**src/rtl/ring_sequencer.sv**
```systemverilog
`default_nettype none
// ============================================================================
// Module   : ring_sequencer
// Purpose  : Rotating-pattern sequencer. The pattern is either a one-hot
//            ring or a Johnson (twisted-ring) count. It supports:
//              - either rotation direction
//              - an enable with a prescale divider
//              - parallel load
//              - self-correction of illegal patterns
//              - single-cycle WRAP / ERR pulses
// Ports    : CLK      - clock, rising edge
//            RST      - synchronous active-high reset
//            EN       - count enable (prescaler and pattern hold when low)
//            MODE     - 0 = one-hot ring, 1 = Johnson
//            DIR      - 0 = rotate toward MSB, 1 = rotate toward LSB
//            DIV      - advance once every DIV+1 enabled cycles
//            LOAD     - parallel load strobe
//            LOAD_VAL - value written to O on LOAD (stored verbatim)
//            O        - current pattern (registered)
//            WRAP     - pulse: pattern returned home by a legal advance
//            ERR      - pulse: illegal pattern replaced by home on advance
// Revision : 1.0 - initial release
// ============================================================================
module ring_sequencer #(
  parameter int WIDTH = 4,
  parameter int DIV_W = 8
) (
  input  logic             CLK,
  input  logic             RST,
  input  logic             EN,
  input  logic             MODE,
  input  logic             DIR,
  input  logic [DIV_W-1:0] DIV,
  input  logic             LOAD,
  input  logic [WIDTH-1:0] LOAD_VAL,
  output logic [WIDTH-1:0] O,
  output logic             WRAP,
  output logic             ERR
);

  localparam logic [WIDTH-1:0] c_one   = WIDTH'(1);
  localparam logic [DIV_W-1:0] c_p_one = DIV_W'(1);

  logic [WIDTH-1:0] r_o;
  logic [DIV_W-1:0] r_p;
  logic             r_wrap;
  logic             r_err;

  logic [WIDTH-1:0] w_home;
  logic [WIDTH-1:0] w_rot;
  logic [WIDTH-1:0] w_inv;
  logic             w_ring_legal;
  logic             w_john_legal;
  logic             w_legal;
  logic             w_adv;

  // Home depends on the mode in effect right now, so a mode switch
  // followed by an advance lands on the new mode's home.
  assign w_home = MODE ? '0 : c_one;

  // One-hot: non-zero, and clearing the lowest set bit leaves nothing.
  assign w_ring_legal = (r_o != '0) && ((r_o & (r_o - c_one)) == '0);

  // Johnson: a run of ones anchored at bit0 has the form 2^k-1, so x & (x+1)
  // is zero. A run anchored at the MSB is the complement of such a value.
  // Together these two forms cover all 2*WIDTH Johnson states, including
  // all-zeros and all-ones.
  assign w_inv        = ~r_o;
  assign w_john_legal = ((r_o & (r_o + c_one)) == '0) ||
                        ((w_inv & (w_inv + c_one)) == '0);

  assign w_legal = MODE ? w_john_legal : w_ring_legal;

  // >= rather than == so that lowering DIV below the current count
  // advances at once instead of waiting for the counter to wrap.
  assign w_adv = EN && (r_p >= DIV);

  always_comb begin
    w_rot = r_o;
    case ({MODE, DIR})
      2'b00:   w_rot = {r_o[WIDTH-2:0], r_o[WIDTH-1]};
      2'b01:   w_rot = {r_o[0], r_o[WIDTH-1:1]};
      2'b10:   w_rot = {r_o[WIDTH-2:0], ~r_o[WIDTH-1]};
      default: w_rot = {~r_o[0], r_o[WIDTH-1:1]};
    endcase
  end

  always_ff @(posedge CLK) begin
    if (RST) begin
      r_o    <= w_home;
      r_p    <= '0;
      r_wrap <= 1'b0;
      r_err  <= 1'b0;
    end else if (LOAD) begin
      r_o    <= LOAD_VAL;
      r_p    <= '0;
      r_wrap <= 1'b0;
      r_err  <= 1'b0;
    end else if (w_adv) begin
      r_p <= '0;
      if (w_legal) begin
        r_o    <= w_rot;
        r_wrap <= (w_rot == w_home);
        r_err  <= 1'b0;
      end else begin
        r_o    <= w_home;
        r_wrap <= 1'b0;
        r_err  <= 1'b1;
      end
    end else begin
      if (EN) begin
        r_p <= r_p + c_p_one;
      end
      r_wrap <= 1'b0;
      r_err  <= 1'b0;
    end
  end

  assign O    = r_o;
  assign WRAP = r_wrap;
  assign ERR  = r_err;

endmodule
`default_nettype wire

```
**config.mk**
```make
export PLATFORM = asap7
export DESIGN_NAME = ring_sequencer
export DESIGN_NICKNAME = d
export VERILOG_FILES = /design/src/rtl/ring_sequencer.sv
export SDC_FILE = /design/constraint.sdc
export NUM_CORES = 1
export LEC_CHECK = 0
export BUFFER_PORTS_ARGS = -buffer_cell BUFx2_ASAP7_75t_R
export CORE_MARGIN = 2
export CORE_UTILIZATION = 49
export CORNER = BC
export CTS_CLUSTER_DIAMETER = 10
export DETAILED_ROUTE_END_ITERATION = 7
export HOLD_SLACK_MARGIN = 3.0
export PLACE_DENSITY = 0.83
export SETUP_SLACK_MARGIN = 40.0
export SLEW_MARGIN = 10
export SYNTH_ARGS = -nofsm -noshare
export SYNTH_HDL_FRONTEND = slang
export SYNTH_SLANG_ARGS = --single-unit
```
**constraint.sdc**
```tcl
# times in ps, capacitances in fF
create_clock -name CLK -period 200 [get_ports CLK]
set_input_delay 40 -clock CLK [delete_from_list [all_inputs] [get_ports CLK]]
set_output_delay 40 -clock CLK [all_outputs]
set_load 0.5 [all_outputs]
```
# Word level (Yosys, flattened, before mapping)
# Index checks and enable logic that the tools add are counted.
# classes
add_sub_neg	4
order_cmp	1
n_eq_ne	3
muxes	8
bitwise	8
reduce_logical	12
# op_table
op	count
two-way mux 4 bit	4
bitwise AND 4 bit	3
logical NOT 4 bit	3
one-hot mux 4 bit (3 select lines)	1
adder 4 x 1 -> 4 bit, second input constant	2
adder 8 x 1 -> 8 bit, second input constant	1
>= comparator 8 bit	1
OR reduction 3 bit	2
== test 4 x 1 -> 1 bit	1
inverter 1 bit	4
inverter 4 bit	1
nonzero test 4 bit	1
OR reduction 4 bit	1
subtractor 4 x 1 -> 4 bit, second input constant	1
two-way mux 1 bit	3
nonzero test 3 bit	1
== test 2 x 1 -> 1 bit, second input constant	1
== test 2 bit, second input constant	1
logical AND 1 bit	2
logical NOT 2 bit	1
logical OR 1 bit	1
# totals
reg_bits	14
out_inout_bits	6
word_cells	40

# Longest topological paths before layout
# Gate-level depths: netlist (run 1).
# logic_depth
word_depth	10
ltp_mapped	7
ltp_nobuf	6

# Worst setup path after synthesis (run 1)
# OpenSTA, ideal clock, no wires.
# synth_timing
kind	register -> register
startpoint	reg r_p[2]
endpoint	reg r_o[0], in the netlist O[0]
setup_time_ps	15.2
arrival_ps	188.0
required_ps	184.8
setup_slack_ps	-3.2
path_stages_with_launch	7
n_path_buf	0
synth_period_minus_slack_ps	203.2
cell_sequence	DFFHQNx1 -> AO222x2 -> OA211x2 -> OAI21x1 -> AOI211x1 -> NAND2x1 -> OA21x2
# synth_via
elab_chain_len	3
# synth_lines
item	line_no	rtl
start, declared	45	logic [DIV_W-1:0] r_p;
start signal, assigned	112	r_p <= r_p + c_p_one;
>= comparator 8 bit	76	assign w_adv = EN && (r_p >= DIV);
logical AND 1 bit	76	
nonzero test 3 bit (no line)	n/a	
end signal, assigned	90	r_o <= w_home;
end signal, assigned	102	r_o <= w_rot;
end signal, assigned	106	r_o <= w_home;
end, declared	44	logic [WIDTH-1:0] r_o;
# Every way passes these cells.
# A chain may end at the register's enable or synchronous reset.

# Final worst setup path (run 1)
# layout_timing
startpoint	reg r_o[2], in the netlist O[2]
endpoint	reg r_o[2], in the netlist O[2]
# layout_via
elab_chain_len	10
# layout_lines
item	line_no	rtl
inverter 4 bit	68	assign w_inv = ~r_o;
adder 4 x 1 -> 4 bit	70	((w_inv & (w_inv + c_one)) == '0);
bitwise AND 4 bit	70	
logical NOT 4 bit	70	
logical OR 1 bit	69	assign w_john_legal = ((r_o & (r_o + c_one)) == '0) ||
two-way mux 1 bit (*)	72	assign w_legal = MODE ? w_john_legal : w_ring_legal;
two-way mux 4 bit (*)	101	if (w_legal) begin
two-way mux 4 bit (*)	99	end else if (w_adv) begin
two-way mux 4 bit (*)	94	end else if (LOAD) begin
two-way mux 4 bit (*)	89	if (RST) begin
# Mark *: on every way between the ends. The rest lies on a longest branch, timed or not. The select of a mux whose other input is x is not followed.

==> results of run 1 <==
placed cells by master (no fill, tap or decap), drive strengths merged:
cell type  Yosys  layout
BUF            8      51
DFFHQN        14      14
NAND2         11      11
AND3          11      11
INV           11      11
AO21          10      10
AND2           8       8
OR3            8       8
OR2            6       6
OA211          5       5
NOR2           5       5
OAI21          4       4
OA21           4       4
XNOR2          3       3
AND4           3       3
AO221          2       2
OAI22          2       2
AOI211         2       2
AOI221         2       2
XOR2           2       2
AOI21          2       2
AO222          1       1
OA22           1       1
MAJ            1       1
OR4            1       1
through the flow:
| step | instance area [µm²] | power [µW] | hold slack [ps] | util | instances |
|---|---|---|---|---|---|
| 3_3_place_gp | 18.7 | 201 | 47.5 | 0.627 | 196 |
| 4_1_cts | 20.0 | 278 | 22.2 | 0.673 | 208 |
| 2_1_floorplan | 15.3 | 180 | 45.9 | - | 127 |
| 6_report | 20.3 | 283 | 22.2 | 0.684 | 210 |
| 5_1_grt | 20.3 | 289 | 23.1 | 0.684 | 210 |
| 3_5_place_dp | 18.7 | 202 | 47.6 | 0.627 | 196 |
logic make-up after synthesis:
group / after synthesis
flops: 14
fa+ha+maj: 1
simple gates: 53
compound gates: 35
buf+inv: 19
xor+xnor: 5
sequential cells by signal (all words and copies together) (netlist names):
signal,count
r_p,8
O,4
ERR,1
WRAP,1
worst max-delay path: stages (launching register included):
cell,delay (ps)
DFFHQNx2,51
XNOR2x2,30
OA21x2,17
OA211x2,23
OR4x1,26
OA211x2,28
AOI211x1,12
routing by layer:
layer  wire, µm  global-route usage  vias up
M2          118              0.0942      695
M1            -                   -      531
M5           16              0.0173        0
M4           46              0.0216       17
M7            0                   0        -
M6            0                   0        0
M3          158              0.0849      112
repair_timing:
item,CTS,global route
hold buffers,0,0
setup endpoints to repair,17,18
pin swaps,10,4
endpoints found under the hold margin,0,0
setup buffers,8,2
resized for setup,8,7
path summary, 6_finish.rpt:
check / startpoint / slack, ps / depth (start not counted) / end
max: O[2]$_SDFFCE_PP0P_ / 5 / 6 / O[2]$_SDFFCE_PP0P_
min: LOAD_VAL[1] / 22 / 3 / O[1]$_SDFFCE_PP0P_
max reg2reg: O[2]$_SDFFCE_PP0P_ / 5 / 6 / O[2]$_SDFFCE_PP0P_
min reg2reg: r_p[5]$_SDFFE_PP0P_ / 49 / 2 / r_p[5]$_SDFFE_PP0P_
power groups by stage:
stage	sequential [µW]	combinational, µW	clock, µW
after floorplan	115	65.0	0
after global placement	118	83.0	0
after detailed placement	118	83.9	0
after CTS	114	93.1	70.3
after global routing	115	101	73.1
final	114	98.0	70.8
final cells by class:
type                            instances  area [µm²]
Clock buffer                            4       0.335
Sequential cell                        14        4.13
Timing Repair Buffer                   47        4.04
Fill cell                             148        9.40
Tap cell                               40        1.17
Multi-Input combinational cell         94        10.1
Inverter                               11       0.569
==> reports/summary.txt, run 1 <==
Status -> finished, final reports clean
Routed WL per cell -> 1.62 µm
Worst slew pin tran -> 46.5 ps
Fin crit period -> 195 ps
Hold Crit Class -> in2reg
CTS Buf Count -> 3
Pint -> 198 µW
Place WS -> 2.97 ps
Crit. End Element -> register
LEAKAGE -> 0.0139 µW
Core box area -> 29.7 µm²
Sequential-to-total area share from yosys stat -> 0.268
Vias in the first global route -> 1204
Ports -> 24
Area delta synth->final -> 33.4%
Adder-Cell Fraction of Synth Area -> 0.00860
Via count -> 1355
Root Driver -> BUFx2
DRT antenna net count -> 0
Setup ws final -> 5.14 ps
Top cells by count, synth -> DFFHQNx1 (14), AND3x1 (11), NAND2x1 (11)
Post-Syn Nets -> 145
Setup CP Type -> reg2reg
Final Hold Vio Count -> 0
CTS H-Tree Depth -> 1
Die width -> 9.58 µm
Simple logic cell fraction of the synthesized area -> 0.311
Cell area after synthesis -> 15.3 µm²
RePlAce Congestion -> 0.509
# Max-Cap Violations -> 0
Vias per inst -> 6.45
Sw Share -> 0.300
Critical Path RT -> 226 ps
Slew Limit Fails -> 0
Post-synthesis compound-gate area fraction -> 0.277
# port buffers -> 23
HPWL after DPL -> 252 µm
Top-area cell type share of the netlist area -> 0.268
Largest net degree at the start of global routing -> 14
FMAX -> 5.13 GHz
# setup viols final -> 0
DR iter-0 viols -> 46
Cells after Synth -> 127
Die area -> 91.7 µm²
Worst-Skew Late Latency -> 32 ps
Site row count -> 20
Max-slew headroom -> 0.855
VDD IR max -> 0.00698 V
CP Max Fanout -> 4
GRT Total Usage -> 0.0446
Clock sinks -> 14
Register bit count reported by yosys -> 14
Yosys warns -> 1
Ys async rst share -> 0
RSZ-0062 raised after global routing -> yes
Dominant cells by area after synthesis -> DFFHQNx1 (27%), AND3x1 (6.3%), NAND2x1 (6.3%)
Clock transition at the registers of the reported paths -> 21 ps
Crit path DAT -> 220 ps
PD cells -> 13900 nW/µm²
Ant. Diodes -> 0
Overflow after GRT -> 0
Distinct cells, synth -> 32
Drt total wl -> 340 µm
Setup TNS Final -> 0 ps
# DRC -> 0
Most common cell in the synthesized netlist -> DFFHQNx1
Nets -> 189
Synthesized-area fraction occupied by xor and xnor cells -> 0.0526
Synth area leader -> DFFHQNx1
TritonRoute pass-1 iters -> 4
Comb power frac -> 0.346
Layout Skew -> 2.26 ps
Starting density of the core -> 0.513
Syn Area/Cell -> 0.120 µm²
Worst setup SP type -> register
Share of cells above drive strength 1 -> 0.547
Sequential share of power -> 0.404
Die Y -> 9.58 µm
CTS tree -> done
CTS Buffer Depth -> 2
First-pass GRT wire length -> 529 µm
Dominant synthesized flop cell -> DFFHQNx1
Switching power -> 85.0 µW
Final period util -> 0.974
Largest family of logic cells by synthesized area -> simple AND/OR/NAND/NOR gates
Clock power frac -> 0.250
Note: power is estimated with default switching activity, not from simulation.
==> inputs of run 2 (changes only) <==
--- a/config.mk
+++ b/config.mk
@@ -6,13 +6,12 @@
 export NUM_CORES = 1
 export LEC_CHECK = 0
 export BUFFER_PORTS_ARGS = -buffer_cell BUFx2_ASAP7_75t_R
-export CORE_MARGIN = 2
 export CORE_UTILIZATION = 49
 export CORNER = BC
 export CTS_CLUSTER_DIAMETER = 10
 export DETAILED_ROUTE_END_ITERATION = 7
 export HOLD_SLACK_MARGIN = 3.0
-export PLACE_DENSITY = 0.83
+export PLACE_DENSITY_LB_ADDON = 0.12
 export SETUP_SLACK_MARGIN = 40.0
 export SLEW_MARGIN = 10
 export SYNTH_ARGS = -nofsm -noshare
==> reports/summary.txt, run 2 (synthesized netlist as in run 1, its figures left out) <==
Total power -> 279 µW (was 283 µW)
Final Non-Filler Cells -> 212 (was 210)
Final period util -> 0.970 (was 0.974)
Die width -> 7.58 µm (was 9.58 µm)
Setup ws final -> 5.96 ps (was 5.14 ps)
Max layer used -> M5 (unchanged)
Final Hold Vio Count -> 0 (unchanged)
Buffer and inverter count on the worst path -> 2 (was 0)
Clock power frac -> 0.248 (was 0.250)
VDD IR max -> 0.0100 V (was 0.00698 V)
FMAX -> 5.15 GHz (was 5.13 GHz)
Routed WL per cell -> 1.43 µm (was 1.62 µm)
Worst slew pin tran -> 41.6 ps (was 46.5 ps)
CP most frequent cell -> OA211x2 (unchanged)
Ant. Diodes -> 0 (unchanged)
CTS Buffer Depth -> 2 (unchanged)
Vias in the first global route -> 1213 (was 1204)
Die area -> 57.4 µm² (was 91.7 µm²)
TritonRoute pass-1 iters -> 3 (was 4)
Fin crit period -> 194 ps (was 195 ps)
Largest net degree at the start of global routing -> 12 (was 14)
Core box area -> 29.7 µm² (unchanged)
Status -> finished, final reports clean (unchanged)
Inst Count DP -> 195 (was 196)
CTS Buf Count -> 3 (unchanged)
Die Y -> 7.58 µm (was 9.58 µm)
Starting density of the core -> 0.513 (unchanged)
# port buffers -> 23 (unchanged)
Critical Path RT -> 226 ps (about the same)
Max reg flops -> 8 (unchanged)
Pint -> 197 µW (was 198 µW)
DRT antenna net count -> 0 (unchanged)
Place WS -> -4.13 ps (was 2.97 ps)
CTS tree -> done (unchanged)
First-pass GRT wire length -> 498 µm (was 529 µm)
Clock transition at the registers of the reported paths -> 20 ps (was 21 ps)
Crit path DAT -> 220 ps (about the same)
# DRC -> 0 (unchanged)
# setup viols final -> 0 (unchanged)
Routed wl M4 -> 25 µm (was 46 µm)
Area delta synth->final -> 33.2% (was 33.4%)
Hold slack -> 22.8 ps (was 22.2 ps)
CTS H-Tree Depth -> 1 (unchanged)
Overflow after GRT -> 0 (unchanged)
Most frequent cells in the layout -> BUFx3 (26), BUFx2 (25), DFFHQNx1 (12), NAND2x1 (11), AND3x1 (11) (was BUFx2 (24), BUFx3 (22), DFFHQNx1 (11), NAND2x1 (11), AND3x1 (11))
Switching power -> 82.4 µW (was 85.0 µW)
CP top delay family -> compound AO/OA/AOI/OAI gates (unchanged)
Sequential share of power -> 0.410 (was 0.404)
Ports -> 24 (unchanged)
HPWL after DPL -> 233 µm (was 252 µm)
Sw Share -> 0.295 (was 0.300)
Root Driver -> BUFx2 (unchanged)
Crit. End Element -> register (unchanged)
Max-slew headroom -> 0.870 (was 0.855)
Layout Skew -> 2.44 ps (was 2.26 ps)
Largest stage delay, worst path -> 51 ps (about the same)
# Max-Cap Violations -> 0 (unchanged)
Filler cells -> 154 (was 148)
Slew Limit Fails -> 0 (unchanged)
DR iter-0 viols -> 18 (was 46)
Setup TNS Final -> 0 ps (unchanged)
Via count -> 1293 (was 1355)
Comb power frac -> 0.342 (was 0.346)
Wire length on M2 -> 125 µm (was 118 µm)
CP cell instances -> BUFx3 > AND3x1 > INVx1 > OA211x2 > OR4x1 > OA211x2 > AOI211x1 (was XNOR2x2 > OA21x2 > OA211x2 > OR4x1 > OA211x2 > AOI211x1)
Top reg by flops -> r_p (unchanged)
Share of cells above drive strength 1 -> 0.541 (was 0.547)
Vias per inst -> 6.10 (was 6.45)
RePlAce Congestion -> 0.506 (was 0.509)
Site row count -> 20 (unchanged)
Hold Crit Class -> in2reg (unchanged)
Slowest cell on crit path -> DFFHQNx1 (was DFFHQNx2)
RSZ-0062 raised after global routing -> yes (unchanged)
Nets -> 191 (was 189)
LEAKAGE -> 0.0139 µW (about the same)
Clock sinks -> 14 (unchanged)
CP Max Fanout -> 5 (was 4)
M3 WL post-DR -> 139 µm (was 158 µm)
Worst-Skew Late Latency -> 32 ps (about the same)
Setup CP Type -> reg2reg (unchanged)
Worst setup SP type -> register (unchanged)
Drt total wl -> 303 µm (was 340 µm)
GRT Total Usage -> 0.0667 (was 0.0446)
Leading cell type in the layout, fill and taps excluded -> BUFx3 (was BUFx2)
PD cells -> 13700 nW/µm² (was 13900 nW/µm²)
## run 2: power groups by stage
stage	registers (µW)	logic, µW	clock network (µW)
final	114	95.6	69.2
after CTS	115	93.4	69.0
after global placement	120	80.5	0
after floorplan	115	65.0	0
after detailed placement	120	80.8	0
after global routing	115	99.1	72.4
## run 2: what timing repair did
item | 4_1_cts | 5_1_grt
hold buffers | 0 | 0
pin swaps | 11 | 2
gates resized for setup | 10 | 0
setup endpoints to repair | 17 | 17
setup buffers | 10 | 3
## run 2: final cells by class
class | count | area [µm²] | share of cell area
multi-input cells | 94 | 10.1 | 0.497
flip-flops and latches | 14 | 4.11 | 0.202
repair buffers | 49 | 4.02 | 0.198
well taps | 40 | 1.17 | 0.0574
inverters | 11 | 0.569 | 0.0280
clock buffers | 4 | 0.335 | 0.0165
## run 2: path summary, 6_finish.rpt
path	slack (ps)	depth (start not counted)	to	startpoint
worst max-delay path	6	7	O[2]$_SDFFCE_PP0P_	O[1]$_SDFFCE_PP0P_
worst min register to register	51	2	r_p[5]$_SDFFE_PP0P_	r_p[5]$_SDFFE_PP0P_
worst min-delay path	23	3	O[3]$_SDFFCE_PP0P_	LOAD_VAL[3]
worst max register to register	6	7	O[2]$_SDFFCE_PP0P_	O[1]$_SDFFCE_PP0P_
## run 2: per-stage QoR
step	utilization	area (µm²)
after floorplan	-	15.3
after global placement	0.625	18.6
after detailed placement	0.625	18.6
after CTS	0.674	20.0
after global routing	0.683	20.3
final	0.683	20.3
## run 2: routing by layer
| layer | up-vias | GRT usage |
|---|---|---|
| M2 | 685 | 0.155 |
| M4 | 14 | 0.0264 |
| M7 | - | 0 |
| M5 | 0 | 0.0291 |
| M6 | 0 | 0 |
| M3 | 59 | 0.118 |
| M1 | 535 | - |
## run 2: worst reg2reg max path, stage delays in order (launching register included)
cell	delay, ps
DFFHQNx1	51
BUFx3	21
AND3x1	18
INVx1	5
OA211x2	28
OR4x1	27
OA211x2	26
AOI211x1	10
==> inputs of run 3 (changes only) <==
--- a/config.mk
+++ b/config.mk
@@ -6,13 +6,14 @@
 export NUM_CORES = 1
 export LEC_CHECK = 0
 export BUFFER_PORTS_ARGS = -buffer_cell BUFx2_ASAP7_75t_R
-export CORE_UTILIZATION = 49
+export CORE_UTILIZATION = 59
 export CORNER = BC
 export CTS_CLUSTER_DIAMETER = 10
 export DETAILED_ROUTE_END_ITERATION = 7
 export HOLD_SLACK_MARGIN = 3.0
 export PLACE_DENSITY_LB_ADDON = 0.12
 export SETUP_SLACK_MARGIN = 40.0
+export SKIP_CTS_REPAIR_TIMING = 1
 export SLEW_MARGIN = 10
 export SYNTH_ARGS = -nofsm -noshare
 export SYNTH_HDL_FRONTEND = slang
==> constraint.sdc (replaced) <==
# times in ps, capacitances in fF
create_clock -name CLK -period 234 [get_ports CLK]
set_input_delay 46.8 -clock CLK [delete_from_list [all_inputs] [get_ports CLK]]
set_output_delay 46.8 -clock CLK [all_outputs]
set_load 0.5 [all_outputs]
==> reports/summary.txt, run 3 (synthesized netlist as in run 1, its figures left out) <==
Clock transition at the registers of the reported paths -> 19 ps (was 20 ps)
CTS tree -> done (unchanged)
Crit path DAT -> 218 ps (was 220 ps)
Share of cells above drive strength 1 -> 0.484 (was 0.541)
Root Driver -> BUFx2 (unchanged)
FMAX -> 5.11 GHz (was 5.15 GHz)
Filler cells -> 149 (was 154)
CP Max Fanout -> 5 (unchanged)
Most frequent cells in the layout -> BUFx2 (26), DFFHQNx1 (11), NAND2x1 (11), AND3x1 (11), BUFx3 (10) (was BUFx3 (26), BUFx2 (25), DFFHQNx1 (12), NAND2x1 (11), AND3x1 (11))
Slowest cell on crit path -> DFFHQNx2 (was DFFHQNx1)
Overflow after GRT -> 0 (unchanged)
CTS H-Tree Depth -> 1 (unchanged)
CP cell instances -> XNOR2x2 > OA21x2 > OA211x2 > OR4x1 > OA211x2 > AOI211x1 (was BUFx3 > AND3x1 > INVx1 > OA211x2 > OR4x1 > OA211x2 > AOI211x1)
Die Y -> 7.08 µm (was 7.58 µm)
Comb power frac -> 0.305 (was 0.342)
# Max-Cap Violations -> 0 (unchanged)
Max-slew headroom -> 0.828 (was 0.870)
VDD IR max -> 0.00514 V (was 0.0100 V)
GRT Total Usage -> 0.0732 (was 0.0667)
Buffer and inverter count on the worst path -> 0 (was 2)
Max reg flops -> 8 (unchanged)
# setup viols final -> 0 (unchanged)
Fin crit period -> 196 ps (was 194 ps)
DRT antenna net count -> 0 (unchanged)
Status -> finished, final reports clean (unchanged)
First-pass GRT wire length -> 469 µm (was 498 µm)
Area taken by multi-input logic gates -> 9.91 µm² (was 10.1 µm²)
Worst setup SP type -> register (unchanged)
Starting density of the core -> 0.625 (was 0.513)
Leading cell type in the layout, fill and taps excluded -> BUFx2 (was BUFx3)
Top reg by flops -> r_p (unchanged)
Setup TNS Final -> 0 ps (unchanged)
HPWL after DPL -> 226 µm (was 233 µm)
Core box area -> 24.4 µm² (was 29.7 µm²)
Layout Skew -> 2.21 ps (was 2.44 ps)
Largest stage delay, worst path -> 51 ps (about the same)
Largest net degree at the start of global routing -> 14 (was 12)
Critical Path RT -> 256 ps (was 226 ps)
RSZ-0062 raised after global routing -> yes (unchanged)
Via count -> 1240 (was 1293)
Vias per inst -> 6.42 (was 6.10)
Slew Limit Fails -> 0 (unchanged)
LEAKAGE -> 0.0122 µW (was 0.0139 µW)
# port buffers -> 23 (unchanged)
CP most frequent cell -> OA211x2 (unchanged)
PD cells -> 12100 nW/µm² (was 13700 nW/µm²)
Vias in the first global route -> 1146 (was 1213)
Sw Share -> 0.292 (was 0.295)
Post-route cell area -> 18.7 µm² (was 20.3 µm²)
Final Hold Vio Count -> 0 (unchanged)
Setup CP Type -> reg2reg (unchanged)
# DRC -> 0 (unchanged)
Worst-Skew Late Latency -> 32 ps (about the same)
TritonRoute pass-1 iters -> 3 (unchanged)
Drt total wl -> 287 µm (was 303 µm)
Hold Crit Class -> in2reg (unchanged)
Die width -> 7.08 µm (was 7.58 µm)
Die area -> 50.2 µm² (was 57.4 µm²)
Crit. End Element -> register (unchanged)
CP top delay family -> compound AO/OA/AOI/OAI gates (unchanged)
Clock sinks -> 14 (unchanged)
Routed WL per cell -> 1.49 µm (was 1.43 µm)
Area delta synth->final -> 22.4% (was 33.2%)
Final period util -> 0.836 (was 0.970)
CTS Buf Count -> 3 (unchanged)
Sequential share of power -> 0.440 (was 0.410)
Ports -> 24 (unchanged)
Worst slew pin tran -> 55.1 ps (was 41.6 ps)
DR iter-0 viols -> 27 (was 18)
Ant. Diodes -> 0 (unchanged)
Nets -> 176 (was 191)
Switching power -> 65.9 µW (was 82.4 µW)
Site row count -> 18 (was 20)
CTS Buffer Depth -> 2 (unchanged)
Clock power frac -> 0.255 (was 0.248)
Placed cell areas -> 17.7 µm² (was 18.6 µm²)
RePlAce Congestion -> 0.499 (was 0.506)
Pint -> 159 µW (was 197 µW)
Register area -> 4.13 µm² (was 4.11 µm²)
run 3: changes by cell type in the layout (fill, tap and decap cells not counted), sizes merged:
cell  previous run  this run
BUF             53        38
run 3: power groups by stage:
stage          clock, µW  combinational, µW  sequential (µW)
3_3_place_gp           0               63.7              103
4_1_cts             58.8               64.5             99.6
3_5_place_dp           0               64.3              103
6_report            57.4               68.8             99.2
2_1_floorplan          0               55.2             98.6
5_1_grt             61.2               71.4             99.4
run 3: worst paths after layout:
check / startpoint / end / slack, ps / cells past startpoint
worst max-delay path: O[1]$_SDFFCE_PP0P_ / O[2]$_SDFFCE_PP0P_ / 38 / 6
worst min-delay path: RST / O[2]$_SDFFCE_PP0P_ / 30 / 2
worst max register to register: O[1]$_SDFFCE_PP0P_ / O[2]$_SDFFCE_PP0P_ / 38 / 6
worst min register to register: r_p[3]$_SDFFE_PP0P_ / r_p[3]$_SDFFE_PP0P_ / 52 / 2
run 3: worst reg2reg max path, stage delays in order, from the launching register on:
cell,delay [ps]
DFFHQNx2,51
XNOR2x2,29
OA21x2,17
OA211x2,26
OR4x1,27
OA211x2,26
AOI211x1,10
run 3: stage by stage:
step / hold slack [ps] / power (µW) / cells / worst slack [ps] / util
final: 30.2 / 225 / 193 / 38.4 / 0.765
after global routing: 29.5 / 232 / 193 / 35.5 / 0.765
after CTS: 27.5 / 223 / 187 / 24.5 / 0.741
after detailed placement: 51.0 / 167 / 183 / 16.2 / 0.727
after global placement: 51.0 / 167 / 183 / 18.8 / 0.727
after floorplan: 47.5 / 154 / 127 / 32.5 / -
run 3: area by class of cell:
cell class | count | area share
clock buffers | 4 | 0.0180
inverters | 11 | 0.0289
multi-input cells | 94 | 0.531
flip-flops and latches | 14 | 0.221
well taps | 36 | 0.0562
repair buffers | 34 | 0.145
run 3: routing by layer:
layer / track usage / vias up / wire length [µm]
M7: 0 / - / 0
M6: 0 / 0 / 0
M5: 0.0341 / 0 / 12
M4: 0.0309 / 13 / 30
M3: 0.134 / 75 / 134
M2: 0.162 / 647 / 109
M1: - / 505 / -
